`config.mk`:
```
export PLATFORM = ihp-sg13g2
export DESIGN_NAME = poly_phase_accum
export DESIGN_NICKNAME = d
export VERILOG_FILES = /design/src/rtl/poly_phase_accum.sv
export SDC_FILE = /design/constraint.sdc
export NUM_CORES = 1
export LEC_CHECK = 0
export BUFFER_PORTS_ARGS = -buffer_cell sg13g2_buf_2
export CAP_MARGIN = 10
export CORE_UTILIZATION = 67
export CTS_BUF_LIST = sg13g2_buf_4 sg13g2_buf_8
export CTS_CLUSTER_DIAMETER = 50
export DETAILED_ROUTE_END_ITERATION = 10
export PLACE_DENSITY = 0.9
export SLEW_MARGIN = 0
export SYNTH_ARGS = -nofsm -noshare
export SYNTH_HDL_FRONTEND = slang
export SYNTH_SLANG_ARGS = --single-unit
```
`constraint.sdc`:
```
create_clock -name clk -period 5.1 [get_ports clk]
set_clock_uncertainty 0.05 [all_clocks]
set_input_delay 0.255 -clock clk [delete_from_list [all_inputs] [get_ports clk]]
set_output_delay 0.255 -clock clk [all_outputs]
set_load 0.01 [all_outputs]
```
`src/rtl/poly_phase_accum.sv`:
```
// Multi-voice phase accumulator: N_VOICES phase/FCW registers streamed round-robin on one valid/ready channel.
// Optional POLY_ACCUM_WRAP_EN adds out_wrap, flagging samples whose last accepted increment carried out.
module poly_phase_accum #(
   parameter  int unsigned N_VOICES    = 4,
   parameter  int unsigned PHASE_W     = 24,
   localparam int unsigned VOICE_IDX_W = (N_VOICES > 1) ? $clog2(N_VOICES) : 1
) (
   input  logic                   clk,
   input  logic                   rst_n,
   input  logic [VOICE_IDX_W-1:0] cmd_voice,
   input  logic [PHASE_W-1:0]     cmd_fcw,
   input  logic                   cmd_start,
   input  logic                   cmd_release,
   input  logic                   cmd_reset,
   input  logic                   cmd_fcw_wr,
   output logic [PHASE_W-1:0]     out_phase,
   output logic [VOICE_IDX_W-1:0] out_voice,
   output logic                   out_first,
   output logic                   out_valid,
   input  logic                   out_ready
`ifdef POLY_ACCUM_WRAP_EN
   ,output logic                  out_wrap
`endif
);

   typedef enum logic {
      V_IDLE   = 1'b0,
      V_ACTIVE = 1'b1
   } voice_state_e;

   voice_state_e           state_q [N_VOICES];
   voice_state_e           state_d [N_VOICES];
   logic [PHASE_W-1:0]     phase_q [N_VOICES];
   logic [PHASE_W-1:0]     phase_d [N_VOICES];
   logic [PHASE_W-1:0]     fcw_q   [N_VOICES];
   logic [PHASE_W-1:0]     fcw_d   [N_VOICES];
   logic [VOICE_IDX_W-1:0] ptr_q;
   logic [VOICE_IDX_W-1:0] ptr_d;
`ifdef POLY_ACCUM_WRAP_EN
   logic                   wrap_q  [N_VOICES];
   logic                   wrap_d  [N_VOICES];
`endif

   logic               handshake_c;
   logic               cmd_hit_c;
   logic [PHASE_W:0]   incr_c;

   // Presentation is a pure mux of the registered slot selected by ptr.
   assign out_voice   = ptr_q;
   assign out_phase   = phase_q[ptr_q];
   assign out_valid   = (state_q[ptr_q] == V_ACTIVE);
   assign out_first   = (ptr_q == '0);
`ifdef POLY_ACCUM_WRAP_EN
   assign out_wrap    = wrap_q[ptr_q] && out_valid;
`endif

   assign handshake_c = out_valid && out_ready;
   assign cmd_hit_c   = (32'(cmd_voice) < N_VOICES);
   // One shared adder: only the presented voice can advance in a cycle.
   assign incr_c      = {1'b0, phase_q[ptr_q]} + {1'b0, fcw_q[ptr_q]};

   // Next-state: accumulate on handshake, then let commands override (reset > release > start > fcw_wr).
   always_comb begin
      ptr_d = ptr_q;
      for (int unsigned v = 0; v < N_VOICES; v++) begin
         state_d[v] = state_q[v];
         phase_d[v] = phase_q[v];
         fcw_d[v]   = fcw_q[v];
`ifdef POLY_ACCUM_WRAP_EN
         wrap_d[v]  = wrap_q[v];
`endif
         if (handshake_c && (ptr_q == VOICE_IDX_W'(v))) begin
            phase_d[v] = incr_c[PHASE_W-1:0];
`ifdef POLY_ACCUM_WRAP_EN
            wrap_d[v]  = incr_c[PHASE_W];
`endif
         end
         if (cmd_hit_c && (cmd_voice == VOICE_IDX_W'(v))) begin
            if (cmd_reset) begin
               state_d[v] = V_IDLE;
               phase_d[v] = '0;
`ifdef POLY_ACCUM_WRAP_EN
               wrap_d[v]  = 1'b0;
`endif
            end else if (cmd_release) begin
               // Release discards any same-cycle increment.
               state_d[v] = V_IDLE;
               phase_d[v] = phase_q[v];
`ifdef POLY_ACCUM_WRAP_EN
               wrap_d[v]  = wrap_q[v];
`endif
            end else if (cmd_start) begin
               state_d[v] = V_ACTIVE;
               phase_d[v] = '0;
               fcw_d[v]   = cmd_fcw;
`ifdef POLY_ACCUM_WRAP_EN
               wrap_d[v]  = 1'b0;
`endif
            end else if (cmd_fcw_wr) begin
               fcw_d[v]   = cmd_fcw;
            end
         end
      end
      if (!out_valid || out_ready) begin
         ptr_d = (ptr_q == VOICE_IDX_W'(N_VOICES - 1)) ? '0 : ptr_q + VOICE_IDX_W'(1);
      end
   end

   always_ff @(posedge clk or negedge rst_n) begin
      if (!rst_n) begin
         ptr_q <= '0;
         for (int unsigned v = 0; v < N_VOICES; v++) begin
            state_q[v] <= V_IDLE;
            phase_q[v] <= '0;
            fcw_q[v]   <= '0;
`ifdef POLY_ACCUM_WRAP_EN
            wrap_q[v]  <= 1'b0;
`endif
         end
      end else begin
         ptr_q <= ptr_d;
         for (int unsigned v = 0; v < N_VOICES; v++) begin
            state_q[v] <= state_d[v];
            phase_q[v] <= phase_d[v];
            fcw_q[v]   <= fcw_d[v];
`ifdef POLY_ACCUM_WRAP_EN
            wrap_q[v]  <= wrap_d[v];
`endif
         end
      end
   end

endmodule
```
==> run_results.csv, run 1 <==
group,metric,value,unit
status,status,"finished, violations left",
status,violations,"max-fanout violations",
clock_network,clkLatencyLatePin,0.31,ns
grt,grtUsagemetal4,0.1623,%
critical_path,crit_required,5.24,ns
clock_network,cts_max_path_buffers,3,
clock_network,root_buffer,"buf_8",
clock_network,cts.clk_slew.worst_paths,0.03,ns
clock_network,cts_tree,"built",
cells_and_area,nFillCells,1062,
clock_network,htreeDepth,5,
critical_path,criticalPathCategory,"reg2reg",
critical_path,crit_buf_inv,2,
routing,num_vias,7840,
sta,period_share,61.53,%
critical_path,cp_max_fo,8,
sta,fin_setup_tns,0,ns
cells_and_area,antenna_cells,0,
sta,max_slew_margin,75.92,%
synth,syn_area_per_cell,20.38,sq um
grt,antenna_found_initial,0,
routing,drt-vias-per-instance,7.410,
synth,synthesis.nets,959,
grt,grt_usage,11.85,%
grt,grt_pass1_vias,8023,
synth,synthDominantCellAreaShare,51.39,%
sta,drv_slew,0,
grt,grt.metal2_usage,30.41,%
sta,clock.fmax,318.7,MHz
sta,period_minus_slack,3.138,ns
synth,yosys-top-cells-area,"dfrbpq_1 51%, mux4_1 9.7%, mux2_1 9.4%, o21ai_1 3.3%, xnor2_1 2.7%",
synth,ys_types,33,
power_and_ir_drop,p_leak,620.4,nW
worst_hold_path,min_path_type,"in2reg",
synth,yosys_warnings,1,
clock_network,cts_buffers,49,
synth,yosysTopAreaCell,"dfrbpq_1",
routing,drc_errors,0,
critical_path,worstSetupStartpointType,"flip-flop",
sta,holdWs,0.1035,ns
power_and_ir_drop,cellPowerDensity,313.7,nW/um^2
clock_network,ctsHoldBuffers,0,
synth,synthCells,926,
critical_path,crit_path_frequent_cell,"o21ai_1",
routing,postRouteAntennaNets,0,
cells_and_area,drive_gt1_share,10.96,%
synth,synth-seq-area-share,51.39,%
floorplan,fp.dieH,202.8,um
power_and_ir_drop,ir_drop,5.794,mV
sta,tightest_slew,0.6039,ns
floorplan,initial_core_util,67.75,%
cells_and_area,finalNetCount,1087,
run,maxCapViolations,0,
placed_design,dpl-instance-area,19310,sq um
cells_and_area,areaGrowthSynthToFinish,8.613,%
placed_design,gp_congestion,0.4989,
sta,setup_viol,0,
critical_path,crit_slowest_cell,"buf_1",
synth,syn_area,18880,sq um
sta,rsz0062_at_grt,"false",
sta,hold_violations,0,
floorplan,std_cell_rows,44,
clock_network,postCtsSetupBuffers,0,
grt,use_metal3,18.21,%
routing,wl_per_cell,34.06,um
grt,top_usage_layer,"Metal2",
placed_design,port_buffers,60,
routing,drt-initial-drc-count,582,
grt,grt-ovfl-total,0,
critical_path,endpoint_kind,"flip-flop",
floorplan,io_pins,61,
synth,synth-seq-cells,198,
critical_path,slowest_delay,0.38,ns
clock_network,cts_num_sinks,198,
cells_and_area,final_area,20500,sq um
placed_design,dp_hpwl,26.96,mm
floorplan,dieArea,41150,sq um
critical_path,crit_arrival,3.28,ns
routing,first_pass_iters,5,
grt,grt_pass1_wl,57.02,mm
floorplan,coreArea,27860,sq um
critical_path,path_cells,"buf_1 > buf_1 > mux4_1 > o21ai_1 > a22oi_1 > nand3_1 > a21oi_2 > o21ai_1 > nand3_1 > nand4_1 > o21ai_1 > xnor2_1 > a21o_1",
sta,drv_fanout,1,
routing,drt_wl_total,36.04,mm
grt,grt_start_max_net_pins,17,
clock_network,post_cts_resized,0,
floorplan,num_tap_cells,0,
floorplan,die_x,202.8,um
power_and_ir_drop,power.total,0.006431,W
critical_path,crit_family,"compound AO/OA/AOI/OAI gates",
==> worst paths after layout <==
path                                           from                      end  slack [ns]  depth (start not counted)
max                        out_voice[1]$_DFFE_PN0P_  phase_q[92]$_DFFE_PN0P_        1.96                         13
min in group asynchronous                     rst_n  phase_q[37]$_DFFE_PN0P_        0.15                          1
min reg2reg                 phase_q[36]$_DFFE_PN0P_  phase_q[36]$_DFFE_PN0P_        0.23                          2
min                                     cmd_fcw[18]    fcw_q[66]$_DFFE_PN0P_        0.10                          2
max in group asynchronous                     rst_n    fcw_q[39]$_DFFE_PN0P_        3.70                          6
max reg2reg                out_voice[1]$_DFFE_PN0P_  phase_q[92]$_DFFE_PN0P_        1.96                         13
==> worst reg2reg max path: cells and delay by family (launching register included) <==
kind / cells / stage delay, ns
AOI/OAI and AO/OA: 6 / 0.86
DFF: 1 / 0.31
buffers and inverters: 2 / 0.75
muxes: 1 / 0.36
and+or+nand+nor: 3 / 0.45
xor gates and xnor gates: 1 / 0.25
==> kinds of logic after synthesis <==
family	share of synthesized area, %
multiplexers	19.11
buffers and inverters	5.316
flip-flops	51.39
XOR/XNOR	3.615
AO/OA/AOI/OAI	9.807
AND/OR/NAND/NOR	10.76
==> metal layers <==
metal | routed length (um) | up-vias | share of wire [%]
Metal5 | 54 | - | 0.15
Metal4 | 1805 | 6 | 5.0
Metal2 | 18390 | 3751 | 51
Metal1 | - | 3736 | -
Metal3 | 15790 | 347 | 44
==> area by class of cell <==
class	count	area, sq um	area share, %
multi-input cells	611	8172	39.86
flip-flops and latches	198	9700	47.31
clock inverters	6	32.66	0.1593
inverters	42	228.6	1.115
clock buffers	49	1156	5.638
repair buffers	152	1212	5.912
==> report_power, final <==
part           internal (W)  switching [W]
Sequential          0.00279       0.000195
Clock              0.000707       0.000435
Combinational       0.00103        0.00127
==> registers in the layout, indices dropped and copies added (netlist names) <==
signal	flops
out_voice	2
phase_q	96
fcw_q	96
state_q	4
==> cells in the mapped netlist, drive strengths merged <==
master,count
a21o,27
buf,75
nor2b,8
xor2,12
a21oi,34
xnor2,35
nand3b,6
o21ai,69
dfrbpq,198
nor2,53
inv,42
a22oi,42
nor4,1
nand2,66
and3,3
and2,32
nand3,24
mux2,98
or2,12
nor3,20
mux4,48
nand2b,9
a221oi,7
nand4,3
or4,1
or3,1
==> metrics by stage <==
step / instances / setup WS (ns) / util [%]
3_5_place_dp: 1003 / 2.061 / 69.31
4_1_cts: 1058 / 2.016 / 73.58
5_1_grt: 1058 / 1.773 / 73.58
6_report: 1058 / 1.962 / 73.58
3_3_place_gp: 1003 / 2.160 / 69.31
2_1_floorplan: 926 / 3.014 / -
==> cells in the final DEF, fill, tap and decap left out, types with 2 or more instances in the layout <==
cell      count
nand3b_1      6
buf_2        60
nand3_1      24
a21oi_1      31
xor2_1       12
nor3_1       18
a21o_1       27
and3_1        3
nor2_1       53
buf_1        92
or2_1        12
dfrbpq_1    198
and2_1       32
nand4_1       3
a221oi_1      7
buf_8        49
inv_1        48
nand2b_1      9
mux4_1       48
nand2_1      65
xnor2_1      35
nor2b_1       8
nor3_2        2
mux2_1       98
a21oi_2       3
o21ai_1      69
a22oi_1      42
(Power assumes the default switching activity.)
==> run 2: changes to the inputs <==
- ABC_AREA: unset -> 1
- CORE_UTILIZATION: 67 -> 56
- PLACE_DENSITY: 0.9 -> 0.8
- clock period: 5.1 -> 2.5 ns (I/O delays scaled with it)
==> run_results.csv, run 2 <==
group,metric,value,unit
floorplan,io_pins,61,
synth,yosys-top-cells-area,"dfrbpq_1 51%, nand2_1 12%, a22oi_1 6.3%, o21ai_1 5.9%, a21oi_1 4.6%",
sta,clock.fmax,317.7,MHz
power_and_ir_drop,cellPowerDensity,552.2,nW/um^2
grt,grt_start_max_net_pins,17,
routing,drc_errors,0,
synth,synthDominantCellAreaShare,50.58,%
cells_and_area,antenna_cells,0,
sta,drv_slew,0,
sta,holdWs,0.06156,ns
synth,yosysTopAreaCell,"dfrbpq_1",
cells_and_area,reg.largest.list,"fcw_q (96), phase_q (96), state_q (4)",
sta,drv_fanout,1,
placed_design,port_buffers,60,
clock_network,root_buffer,"buf_8",
clock_network,cts_buffers,49,
routing,first_pass_iters,5,
sta,tightest_slew,0.6000,ns
synth,synthCells,1315,
clock_network,htreeDepth,5,
routing,drt-vias-per-instance,6.432,
synth,synthesis.nets,1348,
placed_design,dp_hpwl,32.24,mm
synth,ys.flop_type,"dfrbpq_1",
critical_path,criticalPathCategory,"reg2reg",
critical_path,crit_arrival,3.29,ns
floorplan,coreArea,33530,sq um
clock_network,clkLatencyLatePin,0.32,ns
critical_path,crit_family,"simple AND/OR/NAND/NOR gates",
routing,postRouteAntennaNets,0,
routing,drt_wl_total,46.81,mm
synth,yosys_warnings,1,
grt,grt-ovfl-total,0,
synth,syn_area_per_cell,14.59,sq um
placed_design,dp_slack,-0.3313,ns
sta,period_share,125.9,%
cells_and_area,areaGrowthSynthToFinish,23.58,%
status,status,"finished, violations left",
routing,wl_per_cell,27.12,um
synth,yosysMostFrequentCell,"nand2_1",
critical_path,worstSetupStartpointType,"flip-flop",
clock_network,cts.clk_slew.worst_paths,0.03,ns
cells_and_area,mostFrequentLayoutCells,"292 x buf_1, 269 x nand2_1, 196 x dfrbpq_1, 162 x inv_1, 124 x o21ai_1",
power_and_ir_drop,power.total,0.01309,W
critical_path,endpoint_kind,"flip-flop",
synth,ys_top_cells_by_count,"317 x nand2_1, 198 x dfrbpq_1, 156 x inv_1, 124 x o21ai_1, 112 x a22oi_1",
power_and_ir_drop,p_leak,789.8,nW
routing,drt-initial-drc-count,822,
synth,syn_area,19180,sq um
floorplan,std_cell_rows,48,
floorplan,die_x,220.1,um
grt,antenna_found_initial,0,
floorplan,dieArea,48430,sq um
sta,setup_viol,52,
clock_network,cts_tree,"built",
floorplan,fp.dieH,220.1,um
grt,grt_pass1_vias,10930,
cells_and_area,final_common_cell,"buf_1",
sta,hold_violations,0,
power_and_ir_drop,ir_drop,11.25,mV
cells_and_area,finalNetCount,1755,
placed_design,gp_congestion,0.4893,
grt,grt_usage,12.91,%
floorplan,initial_core_util,57.21,%
clock_network,cts_max_path_buffers,3,
cells_and_area,fin_util,70.70,%
sta,period_minus_slack,3.148,ns
synth,synth-seq-cells,198,
run,maxCapViolations,0,
routing,num_vias,11100,
synth,synth-seq-area-share,50.58,%
sta,fin_setup_tns,-19.54,ns
cells_and_area,drive_gt1_share,14.95,%
sta,timing.final.ws_setup,-0.6475,ns
critical_path,crit_required,2.64,ns
sta,max_slew_margin,76.07,%
grt,grt_pass1_wl,73.51,mm
worst_hold_path,min_path_type,"in2reg",
status,violations,"max-fanout violations, negative setup slack",
critical_path,slowest_delay,0.22,ns
critical_path,crit_slowest_cell,"dfrbpq_2",
clock_network,cts_num_sinks,198,
sta,rsz0062_at_grt,"true",
synth,ys_types,26,
critical_path,crit_buf_inv,2,
critical_path,cp_max_fo,6,
floorplan,num_tap_cells,0,
critical_path,crit_path_frequent_cell,"nand2_2",
[run 2: cell families (layout without fill, tap and decap cells)]
| logic type | count (synthesis) | after routing | synth area share [%] |
|---|---|---|---|
| AOI/OAI and AO/OA | 372 | 372 | 19.54 |
| xor gates and xnor gates | 23 | 23 | 1.741 |
| buffers and inverters | 232 | 643 | 7.815 |
| DFF | 198 | 198 | 50.58 |
| muxes | 4 | 4 | 0.3784 |
| and+or+nand+nor | 486 | 486 | 19.94 |
[run 2: per-stage QoR]
| step | cell area (sq um) | instances |
|---|---|---|
| after floorplan | 19200 | 1315 |
| after global placement | 21040 | 1560 |
| after detailed placement | 21040 | 1560 |
| after CTS | 23610 | 1758 |
| after global routing | 23710 | 1726 |
| final | 23710 | 1726 |
[run 2: path summary, 6_finish.rpt]
check | startpoint | end | slack, ns | cells past startpoint
max | out_voice[0]$_DFFE_PN0P_ | phase_q[94]$_DFFE_PN0P_ | -0.65 | 32
min | out_ready | out_voice[0]$_DFFE_PN0P_ | 0.06 | 3
max reg2reg | out_voice[0]$_DFFE_PN0P_ | phase_q[94]$_DFFE_PN0P_ | -0.65 | 32
min reg2reg | fcw_q[90]$_DFFE_PN0P_ | fcw_q[90]$_DFFE_PN0P_ | 0.24 | 2
max in group asynchronous | rst_n | phase_q[62]$_DFFE_PN0P_ | 1.50 | 5
min in group asynchronous | rst_n | phase_q[6]$_DFFE_PN0P_ | 0.13 | 2
[run 2: layout make-up]
type                       count  area [sq um]
sequential                   198          9703
inverter                     158         867.3
clock inverter                 6         32.66
timing repair buffer         430          3692
fill                        1486          9825
clock buffer                  49          1156
multi-input combinational    885          8254
[run 2: timing repair]
action	in CTS	in global routing
resized for setup	33	70
hold buffers	20	4
pin swaps	12	32
hold endpoints to repair	58	10
setup buffers	125	36
cloned	0	0
setup endpoints to repair	36	74
[run 2: report_power, final]
group          total, W  switching [W]  internal (W)
sequential      0.00608       0.000476       0.00561
combinational   0.00465        0.00272       0.00192
clock           0.00236       0.000914       0.00144
[run 2: metal layers]
metal / GRT usage [%] / routed length (um) / vias up
Metal5: 0 / 173 / -
Metal4: 0.7070 / 4192 / 20
Metal1: - / - / 5338
Metal3: 19.99 / 20050 / 618
Metal2: 32.25 / 22390 / 5125
[run 2: worst register-to-register path: cells and delay by family, from the launching register on]
family / cells / stage delay, ns
AO/OA/AOI/OAI: 2 / 0.24
XOR/XNOR: 2 / 0.32
buffers and inverters: 2 / 0.22
flip-flops: 1 / 0.22
AND/OR/NAND/NOR: 26 / 1.98
==> run 3: changes to the inputs <==
- CORE_UTILIZATION: 56 -> 62
- PLACE_DENSITY: 0.8 -> 0.84
- clock period: 2.5 -> 3.56 ns (I/O delays scaled with it)
==> run_results.csv, run 3 (synthesis results as in run 2) <==
group,metric,value,unit
status,status,"finished, violations left",
status,violations,"max-fanout violations",
critical_path,crit_arrival,3.34,ns
clock_network,cts_tree,"built",
sta,fin_setup_tns,0,ns
floorplan,coreArea,30460,sq um
power_and_ir_drop,cellPowerDensity,392.1,nW/um^2
grt,grt_start_max_net_pins,17,
routing,wl_per_cell,27.24,um
clock_network,ctsHoldBuffers,0,
sta,tightest_slew,0.5009,ns
cells_and_area,reg.largest.list,"fcw_q (96), phase_q (96), state_q (4)",
clock_network,cts_num_sinks,198,
clock_network,cts_max_path_buffers,3,
routing,dr_wl_metal4,2.316,mm
sta,rsz0062_at_grt,"false",
clock_network,root_buffer,"buf_8",
sta,timing.final.ws_setup,0.3598,ns
routing,drt-initial-drc-count,627,
cells_and_area,antenna_cells,0,
routing,top_layer,"Metal5",
grt,antenna_found_initial,0,
placed_design,dp_hpwl,31.02,mm
floorplan,die_x,210.9,um
clock_network,htreeDepth,5,
floorplan,fp.dieH,210.9,um
routing,num_vias,9884,
grt,grt-ovfl-total,0,
critical_path,crit_path_frequent_cell,"nand2_1",
routing,postRouteAntennaNets,0,
critical_path,crit_start,"out_voice[0]$_DFFE_PN0P_",
routing,drc_errors,0,
floorplan,io_pins,61,
routing,dr_wl_metal3,18.09,mm
clock_network,cts_buffers,49,
power_and_ir_drop,ir_drop,5.978,mV
grt,grt_pass1_wl,64.12,mm
routing,wirelength_metal2,20.40,mm
cells_and_area,mostFrequentLayoutCells,"317 x nand2_1, 198 x dfrbpq_1, 162 x inv_1, 135 x buf_1, 124 x o21ai_1",
clock_network,cts.clk_slew.worst_paths,0.03,ns
placed_design,dp_slack,0.2928,ns
placed_design,gp_congestion,0.4850,
sta,clock.fmax,312.5,MHz
cells_and_area,nFillCells,1433,
grt,grt_usage,12.15,%
critical_path,reg2reg_from,"out_voice[0]$_DFFE_PN0P_",
run,maxCapViolations,0,
critical_path,crit_required,3.70,ns
power_and_ir_drop,p_leak,697.8,nW
cells_and_area,drive_gt1_share,9.600,%
critical_path,endpoint_kind,"flip-flop",
floorplan,num_tap_cells,0,
clock_network,clkLatencyLatePin,0.31,ns
routing,drt-vias-per-instance,6.589,
sta,period_minus_slack,3.200,ns
critical_path,worstSetupStartpointType,"flip-flop",
sta,drv_fanout,1,
grt,grt_pass1_vias,9687,
cells_and_area,areaGrowthSynthToFinish,11.35,%
sta,max_slew_margin,80.02,%
sta,period_share,89.89,%
critical_path,slowest_delay,0.24,ns
routing,drt_wl_total,40.86,mm
sta,setup_viol,0,
critical_path,cp_max_fo,6,
floorplan,std_cell_rows,46,
placed_design,port_buffers,60,
sta,hold_violations,0,
critical_path,criticalPathCategory,"reg2reg",
cells_and_area,finalNetCount,1529,
cells_and_area,final_common_cell,"nand2_1",
floorplan,dieArea,44480,sq um
critical_path,crit_slowest_cell,"dfrbpq_1",
floorplan,initial_core_util,62.97,%
sta,drv_slew,0,
routing,first_pass_iters,4,
worst_hold_path,min_path_type,"in2async",
run 3: changes by cell type in the layout (fill, tap and decap cells not counted), sizes merged:
cell,change
buf,-202
dlygate4sd3,-24
run 3: metal layers:
layer	vias to the layer above	track usage (%)
Metal5	-	0
Metal4	4	0.5974
Metal3	402	19.35
Metal2	4602	29.83
Metal1	4876	-
run 3: repair_timing:
item | in CTS | in global routing
resized for setup | 0 | 7
hold endpoints to repair | 0 | 0
setup buffers | 0 | 9
endpoints found under the setup margin | 0 | 17
run 3: per-stage QoR:
step / area [sq um] / utilization (%) / total power, W / cells / hold slack, ns
CTS: 21260 / 69.80 / 0.008280 / 1491 / 0.02331
detailed placement: 20080 / 65.90 / 0.006636 / 1436 / 0.2325
global route: 21360 / 70.11 / 0.008756 / 1500 / 0.02828
global placement: 20080 / 65.90 / 0.006551 / 1436 / 0.2282
floorplan: 19180 / - / 0.005842 / 1315 / 0.2158
finish: 21360 / 70.11 / 0.008374 / 1500 / 0.04507
run 3: worst max-delay path, delay by kind of cell (launching register included):
family / cells / cell delay, ns
and+or+nand+nor: 32 / 2.29
DFF: 1 / 0.24
AOI/OAI and AO/OA: 2 / 0.25
buffers and inverters: 2 / 0.21
run 3: path summary, 6_finish.rpt:
kind                                                 to  slack [ns]  cells after the start
worst min-delay path            phase_q[20]$_DFFE_PN0P_        0.05                      1
worst max-delay path            phase_q[95]$_DFFE_PN0P_        0.36                     36
worst max register to register  phase_q[95]$_DFFE_PN0P_        0.36                     36
max in group asynchronous         fcw_q[60]$_DFFE_PN0P_        2.29                      6
worst min register to register    fcw_q[21]$_DFFE_PN0P_        0.24                      2
min in group clk                  fcw_q[25]$_DFFE_PN0P_        0.05                      3
run 3: layout make-up:
class,count,area (sq um),area share (%)
Multi-Input combinational cell,885,7983,37.38
Clock inverter,6,32.66,0.1529
Sequential cell,198,9700,45.41
Timing Repair Buffer,204,1620,7.586
Inverter,158,867.3,4.060
Clock buffer,49,1156,5.411
run 3: power by group:
part | total (W) | switching [W] | internal [W]
clock | 0.00165 | 0.000641 | 0.00101
combinational | 0.00247 | 0.00158 | 0.000891
sequential | 0.00425 | 0.000312 | 0.00393
total | 0.00837 | 0.00253 | 0.00584
